This design was run with a modified .lib file in place of the original IHP SG13G2 PDK's. Gate delays, capacitances and power were changed (see the excerpt below), so these are not the results of the original IHP SG13G2. The PDK's .lef, .gds and wire RC files are unchanged.

## src/rtl/cnn_pkg.sv

```systemverilog
// cnn_pkg: shared constants and row-FSM state type for the conv window datapath.
package cnn_pkg;
  localparam int PIX_W = 8;
  localparam int KERNEL = 3;
  localparam int IMG_W = 64;
  typedef enum logic [1:0] {EXP0, EXP1, EXP2} row_state_t;
endpackage

```

## src/rtl/col_collector.sv

```systemverilog
// col_collector: gathers three vertically ordered beats into one column and flags row-order errors.
module col_collector #(
  parameter int PIX_W = cnn_pkg::PIX_W
) (
  input  logic                 clk,
  input  logic                 rst,
  input  logic                 acc,
  input  logic [PIX_W-1:0]     pix,
  input  logic                 zero,
  input  logic [1:0]           row,
  input  logic                 sol,
  output logic                 done,
  output logic                 line_start,
  output logic [3*PIX_W-1:0]   col,
  output logic                 err
);
  cnn_pkg::row_state_t state, state_nx;
  logic [PIX_W-1:0] pix_z, stg0, stg1;
  logic hit, miss;
  assign pix_z = zero ? '0 : pix;
  assign hit = acc && (row == state);
  assign miss = acc && (row != state);
  always_ff @(posedge clk or posedge rst)
    if (rst) state <= cnn_pkg::EXP0;
    else state <= state_nx;
  always_comb begin
    state_nx = miss ? cnn_pkg::EXP0 :
               !hit ? state :
               state == cnn_pkg::EXP0 ? cnn_pkg::EXP1 :
               state == cnn_pkg::EXP1 ? cnn_pkg::EXP2 : cnn_pkg::EXP0;
  end
  always_comb begin
    done = hit && state == cnn_pkg::EXP2;
    line_start = hit && sol && state == cnn_pkg::EXP0;
    col = {pix_z, stg1, stg0};
  end
  always_ff @(posedge clk or posedge rst)
    if (rst) begin
      stg0 <= '0;
      stg1 <= '0;
      err <= 1'b0;
    end else if (miss) begin
      stg0 <= '0;
      stg1 <= '0;
      err <= 1'b1;
    end else if (hit && state == cnn_pkg::EXP0) stg0 <= pix_z;
    else if (hit && state == cnn_pkg::EXP1) stg1 <= pix_z;
endmodule

```

## src/rtl/conv_window_assembler.sv

```systemverilog
// conv_window_assembler: builds sliding 3x3 windows from column beats with a valid/ready output.
module conv_window_assembler #(
  parameter int PIX_W = cnn_pkg::PIX_W,
  parameter int IMG_W = cnn_pkg::IMG_W
) (
  input  logic                 clk,
  input  logic                 rst,
  input  logic                 in_valid,
  output logic                 in_ready,
  input  logic [PIX_W-1:0]     in_pix,
  input  logic                 in_zero,
  input  logic [1:0]           in_row,
  input  logic                 in_sol,
  output logic                 out_valid,
  input  logic                 out_ready,
  output logic [9*PIX_W-1:0]   out_win,
  output logic [6:0]           out_col,
  output logic                 err
);
  localparam int K = cnn_pkg::KERNEL;
  logic acc, done, line_start;
  logic [K*PIX_W-1:0] col;
  logic [K*K*PIX_W-1:0] win, win_nx;
  logic [1:0] cnt, cnt_nx;
  logic [6:0] idx;
  assign in_ready = !(out_valid && !out_ready);
  assign acc = in_valid && in_ready;
  assign out_win = win;
  col_collector #(.PIX_W(PIX_W)) u_col (
    .clk(clk), .rst(rst), .acc(acc), .pix(in_pix), .zero(in_zero), .row(in_row),
    .sol(in_sol), .done(done), .line_start(line_start), .col(col), .err(err)
  );
  always_comb begin
    cnt_nx = cnt == 2'd3 ? 2'd3 : cnt + 2'd1;
    win_nx = win;
    for (int r = 0; r < K; r++) begin
      for (int k = 0; k < K - 1; k++)
        win_nx[(K*r+k)*PIX_W +: PIX_W] = win[(K*r+k+1)*PIX_W +: PIX_W];
      win_nx[(K*r+K-1)*PIX_W +: PIX_W] = col[r*PIX_W +: PIX_W];
    end
  end
  // a completing beat is only accepted when no window is pending, so the shift never clobbers one
  always_ff @(posedge clk or posedge rst)
    if (rst) begin
      win <= '0;
      cnt <= '0;
      idx <= '0;
      out_col <= '0;
      out_valid <= 1'b0;
    end else begin
      if (line_start) begin
        cnt <= '0;
        idx <= '0;
      end
      if (done) begin
        win <= win_nx;
        cnt <= cnt_nx;
        idx <= idx == 7'(IMG_W - 1) ? 7'd0 : idx + 7'd1;
        if (cnt_nx == 2'd3) out_col <= idx;
      end
      out_valid <= done ? cnt_nx == 2'd3 : out_valid && !out_ready;
    end
endmodule

```

## config.mk

```make
export PLATFORM = ihp-sg13g2
export DESIGN_NAME = conv_window_assembler
export DESIGN_NICKNAME = d
export VERILOG_FILES = /design/src/rtl/cnn_pkg.sv /design/src/rtl/col_collector.sv /design/src/rtl/conv_window_assembler.sv
export SDC_FILE = /design/constraint.sdc
export NUM_CORES = 1
export LEC_CHECK = 0
export BUFFER_PORTS_ARGS = -buffer_cell sg13g2_buf_2
export CORE_MARGIN = 35
export CORE_UTILIZATION = 54
export CTS_CLUSTER_DIAMETER = 120
export CTS_CLUSTER_SIZE = 5
export DETAILED_ROUTE_END_ITERATION = 8
export GPL_TIMING_DRIVEN = 0
export LIB_FILES = /design/modified/sg13g2_stdcell_typ_1p20V_25C.lib
export PLACE_DENSITY = 0.78
export RECOVER_POWER = 25
export SLEW_MARGIN = 5
export SYNTH_ARGS = -nofsm -noshare
export SYNTH_HDL_FRONTEND = slang
export SYNTH_SLANG_ARGS = --single-unit
```

## constraint.sdc

```tcl
create_clock -name clk -period 5.5 [get_ports clk]
set_input_delay 0.55 -clock clk [delete_from_list [all_inputs] [get_ports clk]]
set_output_delay 0.55 -clock clk [all_outputs]
set_load 0.01 [all_outputs]
```

## ihp-sg13g2_excerpts/config.mk

```make
# From ihp-sg13g2/config.mk (excerpt)
# A value set with ?= is a default, which the design's own settings replace.
export DONT_USE_CELLS += \
sg13g2_lgcp_1 \
sg13g2_sighold \
sg13g2_slgcp_1 \
sg13g2_dfrbp_2
export CORE_MARGIN ?= 17.5
export PLACE_DENSITY ?= 0.65
export MIN_ROUTING_LAYER    ?= Metal2
export MAX_ROUTING_LAYER    ?= Metal5
```

## ihp-sg13g2_excerpts/tech.lef

```lef
# From ihp-sg13g2/lef/sg13g2_tech.lef (excerpt)
LAYER Metal1
  TYPE ROUTING ;
  DIRECTION HORIZONTAL ;
  PITCH 0.42 ;
  WIDTH 0.16 ;
END Metal1
LAYER Metal2
  TYPE ROUTING ;
  DIRECTION VERTICAL ;
  PITCH 0.48 ;
  WIDTH 0.20 ;
END Metal2
LAYER Metal3
  TYPE ROUTING ;
  DIRECTION HORIZONTAL ;
  PITCH 0.42 ;
  WIDTH 0.20 ;
END Metal3
LAYER Metal4
  TYPE ROUTING ;
  DIRECTION VERTICAL ;
  PITCH 0.48 ;
  WIDTH 0.20 ;
END Metal4
LAYER Metal5
  TYPE ROUTING ;
  DIRECTION HORIZONTAL ;
  PITCH 0.42 ;
  WIDTH 0.20 ;
END Metal5
# From ihp-sg13g2/lef/sg13g2_stdcell.lef (excerpt)
SITE CoreSite
  CLASS CORE ;
  SIZE 0.48 BY 3.78 ;
END CoreSite
```

## ihp-sg13g2_excerpts/setRC.tcl

```tcl
# From ihp-sg13g2/setRC.tcl (excerpt)
# kohm/um and pF/um, for estimates until the routed wires are extracted.
set_layer_rc -layer Metal2 -resistance 2.53519E-03 -capacitance 1.69121E-04
set_layer_rc -layer Metal3 -resistance 1.54329E-03 -capacitance 1.82832E-04
set_layer_rc -layer Metal4 -resistance 6.31424E-04 -capacitance 1.66454E-04
set_layer_rc -layer Metal5 -resistance 6.84051E-04 -capacitance 8.57431E-05
set_wire_rc -signal -resistance 2.07259E-03 -capacitance 1.73072E-04
set_wire_rc -clock -resistance 2.48603E-03 -capacitance 1.44812E-04
```

## ihp-sg13g2_excerpts/modified/cells.lib

```liberty
/* modified .lib: these are not the original PDK's values */
/* Excerpt of the modified library that the flow read. It holds, for a selection of cell families,
   the type with the most total area after synthesis (run 1). It also covers part of the worst setup
   path after synthesis (run 1). Delay tables are given for some arcs of that path, cut to the rows
   and columns near its slews and loads. Of an arc's conditions, only those that set its delay on
   the path are kept. The other tables are samples, cut to their first index points. Other cells,
   attributes and tables are omitted. */
/* /design/modified/sg13g2_stdcell_typ_1p20V_25C.lib (modified) */
library (sg13g2_stdcell_typ_1p20V_25C) {
  delay_model : table_lookup;
  capacitive_load_unit (1,pf);
  leakage_power_unit : "1pW";
  time_unit : "1ns";
  voltage_unit : "1V";
  nom_voltage : 1.2;
  power_lut_template (POWER_7x7ds1) {
    variable_1 : input_transition_time;
    variable_2 : total_output_net_capacitance;
  }
  lu_table_template (TIMING_DELAY_7x7ds1) {
    variable_1 : input_net_transition;
    variable_2 : total_output_net_capacitance;
  }
  power_lut_template (passive_POWER_7x1ds1) {
    variable_1 : input_transition_time;
  }
  cell (sg13g2_a21o_1) {
    area : 12.7008;
    cell_leakage_power : 212.117;
    pin (X) {
      direction : "output";
      function : "((A1*A2)+B1)";
      timing () {
        related_pin : "A1";
        timing_sense : positive_unate;
        timing_type : combinational;
        cell_rise (TIMING_DELAY_7x7ds1) {
          index_1 ("0.0186, 0.0966, 0.174");
          index_2 ("0.001, 0.0234, 0.039");
          values ( \
            "0.10823, 0.202956, 0.261934", \
            "0.156302, 0.251195, 0.310144", \
            "0.19037, 0.286768, 0.345763" \
          );
        }
      }
      internal_power () {
        related_pin : "B1";
        rise_power (POWER_7x7ds1) {
          index_1 ("0.0186, 0.0966, 0.174");
          index_2 ("0.001, 0.0234");
          values ( \
            "0.0041146, 0.00438857", \
            "0.00388021, 0.00411272", \
            "0.00388487, 0.00403972" \
          );
        }
      }
    }
    pin (A1) {
      direction : "input";
      capacitance : 0.00214689;
    }
    pin (A2) {
      direction : "input";
      capacitance : 0.0022178;
    }
    pin (B1) {
      direction : "input";
      capacitance : 0.00207899;
    }
  }
  cell (sg13g2_and2_1) {
    area : 9.072;
    cell_leakage_power : 277.972;
    pin (X) {
      direction : "output";
      function : "(A*B)";
    }
    pin (A) {
      direction : "input";
      capacitance : 0.00244086;
    }
    pin (B) {
      direction : "input";
      capacitance : 0.00243468;
    }
  }
  cell (sg13g2_and4_1) {
    area : 14.5152;
    pin (X) {
      direction : "output";
      function : "(A*B*C*D)";
      timing () {
        related_pin : "C";
        timing_sense : positive_unate;
        timing_type : combinational;
        cell_rise (TIMING_DELAY_7x7ds1) {
          index_1 ("0.0186, 0.0966");
          index_2 ("0.001, 0.0234");
          values ( \
            "0.146531, 0.236403", \
            "0.177104, 0.267288" \
          );
        }
      }
    }
    pin (A) {
      direction : "input";
      capacitance : 0.00227498;
    }
    pin (B) {
      direction : "input";
      capacitance : 0.00239596;
    }
    pin (C) {
      direction : "input";
      capacitance : 0.00239154;
    }
    pin (D) {
      direction : "input";
      capacitance : 0.00239918;
    }
  }
  cell (sg13g2_buf_1) {
    area : 7.2576;
    cell_leakage_power : 258.142;
    pin (X) {
      direction : "output";
      function : "A";
    }
    pin (A) {
      direction : "input";
      capacitance : 0.00160701;
    }
  }
  cell (sg13g2_buf_2) {
    area : 9.072;
    pin (X) {
      direction : "output";
      function : "A";
      timing () {
        related_pin : "A";
        timing_sense : positive_unate;
        timing_type : combinational;
        cell_rise (TIMING_DELAY_7x7ds1) {
          index_1 ("0.0186, 0.0966");
          index_2 ("0.001, 0.0468");
          values ( \
            "0.0476581, 0.107272", \
            "0.0794821, 0.140015" \
          );
        }
      }
    }
    pin (A) {
      direction : "input";
      capacitance : 0.00185967;
    }
  }
  cell (sg13g2_dfrbpq_1) {
    area : 48.9888;
    cell_leakage_power : 714.722;
    pin (Q) {
      direction : "output";
      function : "IQ";
      timing () {
        related_pin : "CLK";
        timing_sense : non_unate;
        timing_type : rising_edge;
        cell_rise (TIMING_DELAY_7x7ds1) {
          index_1 ("0.0186, 0.0966, 0.174");
          index_2 ("0.001, 0.0234");
          values ( \
            "0.193827, 0.274729", \
            "0.240415, 0.32203", \
            "0.272244, 0.35371" \
          );
        }
      }
    }
    pin (CLK) {
      direction : "input";
      capacitance : 0.0026312;
      internal_power () {
        rise_power (passive_POWER_7x1ds1) {
          index_1 ("0.0186, 0.0966, 0.174");
          values ( \
            "0.00883744, 0.0085284, 0.00854952" \
          );
        }
      }
    }
    pin (D) {
      direction : "input";
      capacitance : 0.00134864;
    }
    pin (RESET_B) {
      direction : "input";
      capacitance : 0.00483233;
    }
    ff (IQ,IQN) {
      clear : "RESET_B'";
      clocked_on : "CLK";
      next_state : "D";
    }
  }
  cell (sg13g2_inv_1) {
    area : 5.4432;
    cell_leakage_power : 97.655;
    pin (Y) {
      direction : "output";
      function : "!(A)";
      timing () {
        related_pin : "A";
        timing_sense : negative_unate;
        timing_type : combinational;
        cell_rise (TIMING_DELAY_7x7ds1) {
          index_1 ("0.0186, 0.0966, 0.174");
          index_2 ("0.001, 0.0234");
          values ( \
            "0.0269398, 0.111215", \
            "0.0521818, 0.166866", \
            "0.0647917, 0.210949" \
          );
        }
      }
    }
    pin (A) {
      direction : "input";
      capacitance : 0.00209324;
    }
  }
  cell (sg13g2_mux2_1) {
    area : 18.144;
    cell_leakage_power : 325.167;
    pin (X) {
      direction : "output";
      function : "(!S*A0)+(S*A1)";
      timing () {
        related_pin : "S";
        timing_sense : negative_unate;
        timing_type : combinational;
        when : "(A0 * !A1)";
        cell_rise (TIMING_DELAY_7x7ds1) {
          index_1 ("0.0966, 0.174");
          index_2 ("0.001, 0.0234");
          values ( \
            "0.117602, 0.172385", \
            "0.133963, 0.188725" \
          );
        }
      }
      internal_power () {
        related_pin : "S";
        rise_power (POWER_7x7ds1) {
          index_1 ("0.0186, 0.0966");
          index_2 ("0.001, 0.0234");
          values ( \
            "0.00762449, 0.00794419", \
            "0.00754776, 0.00785125" \
          );
        }
      }
    }
    pin (A0) {
      direction : "input";
      capacitance : 0.00272494;
    }
    pin (A1) {
      direction : "input";
      capacitance : 0.00282692;
    }
    pin (S) {
      direction : "input";
      capacitance : 0.0049493;
    }
  }
  cell (sg13g2_nand2_1) {
    area : 7.2576;
    cell_leakage_power : 151.117;
    pin (Y) {
      direction : "output";
      function : "!(A*B)";
    }
    pin (A) {
      direction : "input";
      capacitance : 0.00253962;
    }
    pin (B) {
      direction : "input";
      capacitance : 0.00262075;
    }
  }
  cell (sg13g2_nand2_2) {
    area : 10.8864;
    pin (Y) {
      direction : "output";
      function : "!(A*B)";
      timing () {
        related_pin : "B";
        timing_sense : negative_unate;
        timing_type : combinational;
        cell_fall (TIMING_DELAY_7x7ds1) {
          index_1 ("0.0186, 0.0966, 0.174");
          index_2 ("0.001, 0.0468");
          values ( \
            "0.0432663, 0.171809", \
            "0.0739886, 0.219497", \
            "0.0912369, 0.260197" \
          );
        }
      }
    }
    pin (A) {
      direction : "input";
      capacitance : 0.00492063;
    }
    pin (B) {
      direction : "input";
      capacitance : 0.00502755;
    }
  }
  cell (sg13g2_nor2_1) {
    area : 7.2576;
    cell_leakage_power : 89.5574;
    pin (Y) {
      direction : "output";
      function : "!(A+B)";
      timing () {
        related_pin : "A";
        timing_sense : negative_unate;
        timing_type : combinational;
        cell_rise (TIMING_DELAY_7x7ds1) {
          index_1 ("0.0186, 0.0966, 0.174");
          index_2 ("0.001, 0.0234, 0.039");
          values ( \
            "0.0411089, 0.169459, 0.257442", \
            "0.0642984, 0.199959, 0.288239", \
            "0.0768986, 0.226572, 0.315977" \
          );
        }
      }
    }
    pin (A) {
      direction : "input";
      capacitance : 0.00258458;
    }
    pin (B) {
      direction : "input";
      capacitance : 0.0024812;
    }
  }
  cell (sg13g2_o21ai_1) {
    area : 9.072;
    cell_leakage_power : 262.145;
    pin (Y) {
      direction : "output";
      function : "!((A1+A2)*B1)";
      timing () {
        related_pin : "A1";
        timing_sense : negative_unate;
        timing_type : combinational;
        cell_rise (TIMING_DELAY_7x7ds1) {
          index_1 ("0.0186, 0.0966");
          index_2 ("0.001, 0.0234, 0.039");
          values ( \
            "0.0842203, 0.28177, 0.41704", \
            "0.120139, 0.3226, 0.458227" \
          );
        }
      }
    }
    pin (A1) {
      direction : "input";
      capacitance : 0.00269724;
    }
    pin (A2) {
      direction : "input";
      capacitance : 0.00267248;
    }
    pin (B1) {
      direction : "input";
      capacitance : 0.0025677;
    }
  }
  cell (sg13g2_xnor2_1) {
    area : 14.5152;
    cell_leakage_power : 231.773;
    pin (Y) {
      direction : "output";
      function : "!(A^B)";
      timing () {
        related_pin : "A";
        timing_sense : non_unate;
        timing_type : combinational;
        cell_rise (TIMING_DELAY_7x7ds1) {
          index_1 ("0.0186, 0.0966, 0.174");
          index_2 ("0.001, 0.0234");
          values ( \
            "0.0446048, 0.15286", \
            "0.067189, 0.179238", \
            "0.0812187, 0.202021" \
          );
        }
      }
    }
    pin (A) {
      direction : "input";
      capacitance : 0.00483474;
    }
    pin (B) {
      direction : "input";
      capacitance : 0.00437595;
    }
  }
}
```

(results with the modified .lib)
The excerpt's cells in the synthesized netlist (run 1)
{ "synth_cells_by_type": {"columns": ["cell", "count", "total_area_um2"], "rows": [
  ["dfrbpq_1", 108, 5290.8],
  ["mux2_1", 72, 1306.4],
  ["a21o_1", 19, 241.3],
  ["nor2_1", 18, 130.6],
  ["o21ai_1", 14, 127.0],
  ["nand2_1", 16, 116.1],
  ["buf_1", 10, 72.6],
  ["buf_2", 8, 72.6],
  ["and2_1", 7, 63.5],
  ["and4_1", 4, 58.1],
  ["inv_1", 5, 27.2],
  ["xnor2_1", 1, 14.5],
  ["nand2_2", 1, 10.9],
  ["types not in the excerpt (9)", 36, 373.8],
  ["all cells", 319, 7905.3]
]} }

Cell delays on the worst setup path before layout (run 1)
Ideal clock, no wire load.
{ "synth_path_start": {"path_type": "input port to flip-flop", "port_arrival_ns": 0.5500} }
{ "synth_path_arcs": {"columns": ["cell", "arc", "edges", "input_transition_ns", "fanout", "output_load_pF", "cell_delay_ns", "out_arrival_ns"], "rows": [
  ["nand2b_1", "A_N to Y", "rise to rise", 0.0000, 1, 0.0019, 0.0603, 0.6103],
  ["buf_2", "A to X", "rise to rise", 0.0397, 10, 0.0337, 0.0990, 0.7093],
  ["and4_1", "C to X", "rise to rise", 0.0671, 1, 0.0062, 0.1864, 0.8957],
  ["buf_8", "A to X", "rise to rise", 0.0560, 10, 0.0271, 0.0717, 0.9673],
  ["nand2_2", "B to Y", "rise to fall", 0.0243, 8, 0.0368, 0.1471, 1.1144],
  ["mux2_1", "S to X", "fall to rise", 0.1574, 1, 0.0013, 0.1313, 1.2457]
]} }
{ "synth_capture": {"t_arrival_ns": 1.2457, "required_ns": 5.3557, "setup_slack_ns": 4.1100} }

(results with the modified .lib)
==> results of run 1 <==
[layout make-up]
type / count / share of cell area [%]
Buffer: 20 / 2.022
Clock buffer: 21 / 4.777
Inverter: 5 / 0.2889
Multi-Input combinational cell: 186 / 25.42
Sequential cell: 108 / 56.16
Timing Repair Buffer: 126 / 11.33
[worst paths after layout]
check	cells after the start	end	start
worst max-delay path	10	out_win[6]	out_ready
worst min-delay path	1	out_win[53]	out_win[53]
worst max register to register	9	out_win[6]	out_valid
worst min register to register	1	out_win[53]	out_win[53]
max in group asynchronous	6	out_win[52]	rst
min in group asynchronous	4	out_win[47]	rst
[registers in the layout, indices dropped and copies added, names as in the netlist]
name,cells
u_col.stg0,8
u_col.stg1,8
cnt,2
u_col.err,1
out_valid,1
u_col.state,2
out_col,7
out_win,72
idx,7
[Yosys cell counts]
cell and instances:
a21o_1 19, a21oi_1 6, and2_1 7, and4_1 4
buf_1 10, buf_2 8, buf_8 2, dfrbpq_1 108
inv_1 5, mux2_1 72, nand2_1 16, nand2_2 1
nand2b_1 9, nand3_1 5, nand4_1 6, nor2_1 18
nor2_2 1, nor2b_1 1, nor3_1 5, o21ai_1 14
xnor2_1 1, xor2_1 1
[kinds of logic (layout without fill, tap and decap cells)]
kind of cell           after synthesis  after routing
buffers and inverters               25            172
multiplexers                        72             72
AND/OR/NAND/NOR                     73             73
XOR/XNOR                             2              2
AO/OA/AOI/OAI                       39             39
flip-flops                         108            108
[routing by layer]
| metal | track usage, % | part of all wire (%) | vias up |
|---|---|---|---|
| Metal1 | - | - | 1497 |
| Metal2 | 14.12 | 54 | 1305 |
| Metal3 | 8.713 | 44 | 22 |
| Metal4 | 0 | 1.3 | 0 |
| Metal5 | 0 | 0 | - |
[critical path: stages]
cell and delay, ns:
buf_2 0.04, nand2b_1 0.08, buf_1 0.08, buf_1 0.13
and4_1 0.21, buf_8 0.07, buf_1 0.16, buf_2 0.12
buf_1 0.18, mux2_1 0.17
[layout by cell type (no fill, tap or decap), drive strengths merged, types with 6 or more instances in the layout]
cell / instances
a21o: 19
and2: 7
nor2: 19
dfrbpq: 108
mux2: 72
buf: 167
o21ai: 14
nand2b: 9
a21oi: 6
nand4: 6
nand2: 17
[power by group through the flow]
stage               Combinational, uW  Clock [uW]  Sequential [uW]
floorplan                        20.9           0              882
global placement                 37.4           0              883
detailed placement               41.3           0              877
CTS                              41.4         331              870
global route                     45.6         357              870
finish                           40.6         323              870
[metrics by stage]
| step | power (uW) | area (sq um) |
|---|---|---|
| 2_1_floorplan | 902.6 | 7905 |
| 3_3_place_gp | 920.9 | 8767 |
| 3_5_place_dp | 918.5 | 8992 |
| 4_1_cts | 1242 | 9442 |
| 5_1_grt | 1273 | 9420 |
| 6_report | 1233 | 9420 |
==> results by group, run 1 <==
Hold path
  • Worst min-delay path category: flop to flop

Yosys
  • Cells after synthesis: 319
  • Area of the mapped netlist: 0.007905 sq mm
  • XOR/XNOR share of the synthesized area: 0.3672%
  • Seq/Total Area, Yosys: 66.93%
  • Top post-synthesis cells by area: dfrbpq_1 (67%), mux2_1 (17%), a21o_1 (3.1%), nor2_1 (1.7%), o21ai_1 (1.6%)
  • Syn_nets: 335
  • Synth Register Bits: 108
  • Mux contribution to synthesized area: 16.53%
  • Synth unique cells: 22
  • Largest area contributor in the netlist: dfrbpq_1
  • Synth Warn #: 1
  • Largest family of logic cells by synthesized area: multiplexers
  • Top cell type's share of synthesized area: 66.93%
  • Avg Synthesized Cell Area: 24.78 sq um
  • Simple-gate share of the synthesized area: 8.056%
  • Compound-gate portion of the synthesized area: 5.348%

Placed design
  • Placed cells: 445
  • Dpl hpwl: 12,280 um
  • GP Congestion: 0.5184
  • I/O Buffers: 95
  • Post-Place Setup Slack: 3.570 ns

STA
  • Fin Setup TNS: 0 ns
  • Fin crit period: 1.694 ns
  • Final Hold Violating Endpoints: 0
  • Fin crit share: 30.81%
  • Pins over their slew limit: 0
  • Setup violators final: 0
  • Max-fanout violation count: 1
  • Worst-Margin Slew: 0.2283 ns
  • Post-route worst setup slack: 3.806 ns
  • Clock Skew: 0.001833 ns
  • F_max: 590.2 MHz
  • Slew margin rel.: 90.90%
  • Unrepaired setup endpoints after global routing: false
  • WHS: 0.3390 ns

GRT
  • Vias in the first global route: 2,976
  • Initial antenna violation count: 0
  • Largest net degree at the start of global routing: 17
  • GRT Total Usage: 5.569%
  • Total gr overflow: 0
  • First-pass GRT wire length: 22,470 um

Cells and area
  • Final #Nets: 480
  • Ant diodes: 0
  • Area occupied by multi-input gates: 0.002395 sq mm
  • Final std cells w/o fill: 466
  • Post-Route Utilization: 66.73%
  • Area growth syn-to-layout: 19.16%
  • Filler cells: 649
  • Share of cells above drive strength 1: 24.89%
  • Reg area: 0.005291 sq mm

Pwr
  • Flop pwr share: 70.5%
  • Worst vdd ir: 1685 uV
  • Comb pwr share: 3.3%
  • Internal cell power: 1038 uW
  • Pwr dens: 130.9 mW/mm^2
  • Switching pwr: 195.2 uW
  • Clk pwr share: 26.2%
  • Sw Share: 15.82%
  • LEAKAGE: 0.5074 uW

Floorplanning
  • Starting Density: 56.00%
  • Core area: 0.01412 sq mm
  • Die outline height: 191.0 um
  • Row cnt: 31
  • Die area: 0.03648 sq mm
  • Die Wd: 191.0 um
  • Tap Count: 0
  • Total I/O pin count: 98

Clock network
  • Hold Buf Count CTS: 0
  • CTS resizes: 0
  • Reg clk slew, reported paths: 0.03 ns
  • CTS tree: done
  • Maximum root-to-sink buffer count: 2
  • CTS buffer count: 17
  • CTS sink cnt: 108
  • Root buffer cell: buf_4
  • Worst skew pair latency: 0.25 ns
  • # H-tree levels: 4
  • Post-CTS setup buffers: 0

Setup path
  • CP Class: input port to flop
  • Largest fanout on the critical path: 8
  • R2r setup slk: 3.95 ns
  • CP arrival: 1.80 ns
  • WP data required: 5.60 ns
  • Critical path launch point type: input port
  • Worst setup EP type: flop

Routing
  • Number of detailed-route iterations in the first pass: 4
  • ANT nets after route: 0
  • Metal4 WL: 200 um
  • WL per Instance: 32.77 um
  • Drt total wl: 15,270 um
  • Post-detailed-route DRC marker count: 0
  • DR WL Metal3: 6750 um
  • Via count: 2,824
  • Metal2 Routed Length: 8322 um
  • Avg Vias per Cell: 6.060
  • Initial DRC count: 109

Flow run
  • Max-Cap Viols: 0

Outcome
  • Violated checks: fanout limit
  • Status: finished with violations
(Power assumes the default switching activity.)
==> run 2, diff against run 1 <==
- CORE_UTILIZATION: 54 -> 49
- PLACE_DENSITY: 0.78 -> 0.75
- clock period: 5.5 -> 1.51 ns (I/O delays scaled with it)
(results with the modified .lib)
==> run 2 against run 1 <==
Effect of this change: the run still ends with fanout limit unresolved; clock skew is 0.0023 ns higher; cell count grew 0.43%; sequential share of layout area fell by 0.26 points; critical path type is now flop to flop; critical endpoint is now out_col[5]; register-to-register slack got worse by 3.8 ns; routed wire length rose by 2.8%.
==> results by group, run 2 (synthesis results as in run 1) <==
Setup path
  • Critical path launch point type: flop
  • Crit path top cell by count: buf_2
  • Crit-path cells: nand2b_1, buf_2, buf_1, and4_1, buf_8, buf_2, nand2_2, mux2_1
  • Worst setup EP type: flop
  • Crit path buffers/inverters: 4
  • CP Class: flop to flop
  • CP delay by family, top: simple AND/OR/NAND/NOR gates
  • WP data required: 1.61 ns
  • CP arrival: 1.48 ns
  • Max incr delay on CP: 0.24 ns
  • Largest fanout on the critical path: 8
  • Slowest-stage cell, CP: nand2_2

GRT
  • Vias in the first global route: 3,002
  • Largest net degree at the start of global routing: 17
  • First-pass GRT wire length: 22,950 um
  • Initial antenna violation count: 0
  • Total gr overflow: 0
  • GRT Total Usage: 5.317%

Placed design
  • Dpl hpwl: 12,730 um
  • I/O Buffers: 95
  • Placed cell area: 0.009012 sq mm
  • GP Congestion: 0.5127

Pwr
  • Sw Share: 15.93%
  • LEAKAGE: 0.6007 uW
  • Overall Power: 4497 uW
  • Comb pwr share: 3.3%
  • Clk pwr share: 26.2%
  • Worst vdd ir: 6769 uV
  • Flop pwr share: 70.4%
  • Switching pwr: 716.6 uW
  • Pwr dens: 475.2 mW/mm^2
  • Internal cell power: 3780 uW

Floorplanning
  • Total I/O pin count: 98
  • Tap Count: 0
  • Die outline height: 197.0 um
  • Row cnt: 32
  • Die area: 0.03881 sq mm
  • Starting Density: 51.57%
  • Core area: 0.01533 sq mm
  • Die Wd: 197.0 um

Routing
  • Post-detailed-route DRC marker count: 0
  • Drt total wl: 15,700 um
  • WL per Instance: 33.55 um
  • Via count: 2,849
  • Avg Vias per Cell: 6.088
  • Number of detailed-route iterations in the first pass: 4
  • ANT nets after route: 0
  • Initial DRC count: 99

Outcome
  • Status: finished with violations
  • Violated checks: fanout limit

STA
  • Final Hold Violating Endpoints: 0
  • Slew margin rel.: 91.01%
  • Fin crit period: 1.380 ns
  • Fin crit share: 91.37%
  • Pins over their slew limit: 0
  • Fin Setup TNS: 0 ns
  • F_max: 724.8 MHz
  • Setup violators final: 0
  • Clock Skew: 0.004126 ns
  • Max-fanout violation count: 1
  • Unrepaired setup endpoints after global routing: false
  • Worst-Margin Slew: 0.2253 ns

Clock network
  • Root buffer cell: buf_4
  • CTS buffer count: 17
  • # H-tree levels: 4
  • Worst skew pair latency: 0.24 ns
  • Reg clk slew, reported paths: 0.03 ns
  • Maximum root-to-sink buffer count: 2
  • CTS tree: done
  • CTS sink cnt: 108

Flow run
  • Max-Cap Viols: 0

Cells and area
  • Final Cell Area: 0.009464 sq mm
  • Most common cell after layout, fill and taps aside: dfrbpq_1
  • Max reg flops: 72
  • Ant diodes: 0
  • Commonest non-fill, non-tap cells in the layout: dfrbpq_1 (108), buf_2 (107), mux2_1 (72)
  • Final #Nets: 482
  • Area growth syn-to-layout: 19.72%
  • Share of cells above drive strength 1: 28.21%
  • Post-Route Utilization: 61.74%

Hold path
  • Worst min-delay path category: input port to flop
run 2: final timing paths:
check	start	end	slack, ns	depth (start not counted)
worst min-delay path	in_row[1]	cnt[0]	0.1	3
worst min register to register	u_col.stg1[3]	out_win[43]	0.34	1
worst max-delay path	out_valid	out_col[5]	0.13	8
min in group asynchronous	rst	out_win[9]	0.29	3
worst max register to register	out_valid	out_col[5]	0.13	8
max in group asynchronous	rst	out_win[56]	0.70	6
run 2: cell type report:
| class | instances | area (sq um) |
|---|---|---|
| repair buffers | 128 | 1109 |
| inverters | 5 | 27.22 |
| multi-input cells | 186 | 2395 |
| clock buffers | 21 | 450.0 |
| fillers | 753 | 5864 |
| plain buffers | 20 | 192.3 |
| flip-flops and latches | 108 | 5291 |
run 2: power by group through the flow:
stage | clock (uW) | combinational [uW] | sequential (uW)
global route | 1290 | 170 | 3170
detailed placement | 0 | 154 | 3190
global placement | 0 | 138 | 3200
floorplan | 0 | 76.3 | 3200
CTS | 1210 | 155 | 3170
finish | 1180 | 151 | 3170
run 2: per-layer routing:
metal   GRT usage, %  wire length, um
Metal2         13.45             8865
Metal5             0                0
Metal4             0               73
Metal3         8.330             6762
run 2: repair_timing:
item                       CTS  global route
gates resized for setup      3             1
setup endpoints to repair   16             7
setup buffers                0             0
hold buffers                 0             0
run 2: worst reg2reg max path, delay by kind of cell, from the launching register on:
family / cells / stage delay [ns]
AND/OR/NAND/NOR: 3 / 0.49
flip-flops: 1 / 0.22
buffers and inverters: 4 / 0.38
multiplexers: 1 / 0.15
run 2: metrics by stage:
step / instances / hold WS, ns / setup WS [ns]
3_3_place_gp: 414 / 0.3294 / 0.1691
5_1_grt: 468 / 0.08527 / 0.01549
6_report: 468 / 0.09993 / 0.1302
3_5_place_dp: 447 / 0.3312 / -0.03332
4_1_cts: 468 / 0.09309 / 0.07933
2_1_floorplan: 319 / 0.3143 / 0.4477
==> run 3, diff against run 2 <==
- BUFFER_PORTS_ARGS: -buffer_cell sg13g2_buf_2 -> unset
- CORE_UTILIZATION: 49 -> 54
- CTS_BUF_LIST: unset -> sg13g2_buf_4
- DONT_BUFFER_PORTS: unset -> 1
- PLACE_DENSITY: 0.75 -> 0.74
(results with the modified .lib)
==> run 3 against run 2 <==
Effect of this change: the run still ends with fanout limit unresolved; total power down 7.5%; first-iteration DRC count up 7.1%; setup slack worse by 0.020 ns; core utilization down 1.7 points; final area down 10%; worst hold slack better by 0.0072 ns; routed wire length down 5.8%; via count down 11%; combinational power down 26%; flip-flop and latch count unchanged; sequential share of layout area up 6.5 points; clock skew about the same.
==> results by group, run 3 (synthesis results as in run 1) <==
Setup path
  • Crit path top cell by count: buf_2
  • Worst setup EP type: flop
  • Slowest-stage cell, CP: dfrbpq_1
  • CP arrival: 1.49 ns
  • Crit-path cells: nand2b_1, buf_2, buf_2, and4_1, buf_8, buf_2, buf_2, buf_2, mux2_1
  • Critical path launch point type: flop
  • R2R Path Start: out_valid
  • Max incr delay on CP: 0.26 ns
  • Worst reg2reg endpoint: out_win[2]
  • R2r setup slk: 0.11 ns
  • CP Class: flop to flop
  • WP data required: 1.60 ns
  • R2R cell count: 9
  • Largest fanout on the critical path: 8

Routing
  • ANT nets after route: 0
  • Post-detailed-route DRC marker count: 0
  • Initial DRC count: 106
  • Number of detailed-route iterations in the first pass: 5
  • Avg Vias per Cell: 6.765
  • Metal2 Routed Length: 8106 um
  • Top Metal Used: Metal4
  • Drt total wl: 14,800 um
  • Metal4 WL: 134 um
  • DR WL Metal3: 6556 um
  • WL per Instance: 39.56 um
  • Via count: 2,530

Placed design
  • I/O Buffers: 0
  • Placed cell area: 0.008143 sq mm
  • GP Congestion: 0.5190
  • Post-Place Setup Slack: -0.1004 ns
  • Placed cells: 351
  • Dpl hpwl: 12,000 um

Cells and area
  • Final Cell Area: 0.008471 sq mm
  • Share of cells above drive strength 1: 10.96%
  • Most common cell after layout, fill and taps aside: dfrbpq_1
  • Ant diodes: 0
  • Max reg flops: 72
  • Final std cells w/o fill: 374
  • Commonest non-fill, non-tap cells in the layout: dfrbpq_1 (108), mux2_1 (72), buf_1 (36)
  • Post-Route Utilization: 60.01%
  • Final #Nets: 388
  • Filler cells: 676
  • Area growth syn-to-layout: 7.161%

STA
  • Pins over their slew limit: 0
  • Slew margin rel.: 91.24%
  • Unrepaired setup endpoints after global routing: false
  • Post-route worst setup slack: 0.1104 ns
  • Worst-Margin Slew: 0.2198 ns
  • Fin crit share: 92.69%
  • Setup violators final: 0
  • Final Hold Violating Endpoints: 0
  • Fin crit period: 1.400 ns
  • WHS: 0.1071 ns
  • Clock Skew: 0.004390 ns
  • F_max: 714.5 MHz
  • Max-fanout violation count: 1

GRT
  • Largest net degree at the start of global routing: 17
  • GRT Total Usage: 5.506%
  • Vias in the first global route: 2,729
  • First-pass GRT wire length: 21,840 um
  • Initial antenna violation count: 0
  • Total gr overflow: 0

Floorplanning
  • Die outline height: 191.0 um
  • Die Wd: 191.0 um
  • Total I/O pin count: 98
  • Die area: 0.03648 sq mm
  • Tap Count: 0
  • Row cnt: 31
  • Starting Density: 56.00%
  • Core area: 0.01412 sq mm

Clock network
  • Worst skew pair latency: 0.23 ns
  • CTS sink cnt: 108
  • Reg clk slew, reported paths: 0.04 ns
  • Maximum root-to-sink buffer count: 2
  • CTS buffer count: 17
  • CTS tree: done
  • Root buffer cell: buf_4
  • # H-tree levels: 4
  • Hold Buf Count CTS: 0

Pwr
  • Pwr dens: 491.2 mW/mm^2
  • LEAKAGE: 0.5420 uW
  • Worst vdd ir: 3940 uV

Flow run
  • Max-Cap Viols: 0

Hold path
  • Hold depth: 3
  • Hold Crit Start: in_row[1]
  • WHS Endpoint: cnt[0]
  • Worst min-delay path category: input port to flop

Outcome
  • Violated checks: fanout limit
  • Status: finished with violations
==> run 3: timing repair <==
| item | CTS | global route |
|---|---|---|
| pin swaps | 1 | 0 |
| resized for setup | 4 | 3 |
| setup buffers | 2 | 0 |
| setup endpoints to repair | 32 | 37 |
==> run 3: how the worst max path moves through the flow <==
| stage | from | end | slack, ns | depth (start not counted) |
|---|---|---|---|---|
| CTS | out_valid | out_win[71] | 0.02 | 9 |
| global placement | rst | out_win[49] | 0.26 | 1 |
| global route | out_valid | out_win[0] | 0.01 | 9 |
| detailed placement | out_valid | out_win[6] | -0.10 | 9 |
| finish | out_valid | out_win[2] | 0.11 | 9 |
| floorplan | u_col.state[1] | out_col[0] | 0.45 | 5 |
==> run 3: cell type report <==
type / instances / area (sq um) / area share, %
flip-flops and latches: 108 / 5291 / 62.45
multi-input cells: 186 / 2395 / 28.27
clock buffers: 21 / 304.8 / 3.598
repair buffers: 34 / 261.3 / 3.084
plain buffers: 20 / 192.3 / 2.270
inverters: 5 / 27.22 / 0.3213
==> run 3: report_power, final <==
group	switching [uW]	internal (uW)
combinational	80.5	31.5
sequential	35.0	3140
clock	542	335
==> run 3: routing by layer <==
layer / vias to the layer above / global-route usage, %
Metal1: 1311 / -
Metal2: 1188 / 13.81
Metal3: 31 / 8.732
Metal4: 0 / 0
Metal5: - / 0
==> run 3: worst max-delay path: cells and delay by family, from the launching register on <==
kind,cells,cell delay (ns)
buffers and inverters,6,0.60
flip-flops,1,0.26
multiplexers,1,0.15
AND/OR/NAND/NOR,2,0.26
==> run 3: per-stage QoR <==
step / total power [uW] / setup TNS (ns)
finish: 4162 / 0
CTS: 4190 / 0
floorplan: 3272 / 0
global placement: 3312 / 0
detailed placement: 3326 / -2.565
global route: 4296 / 0
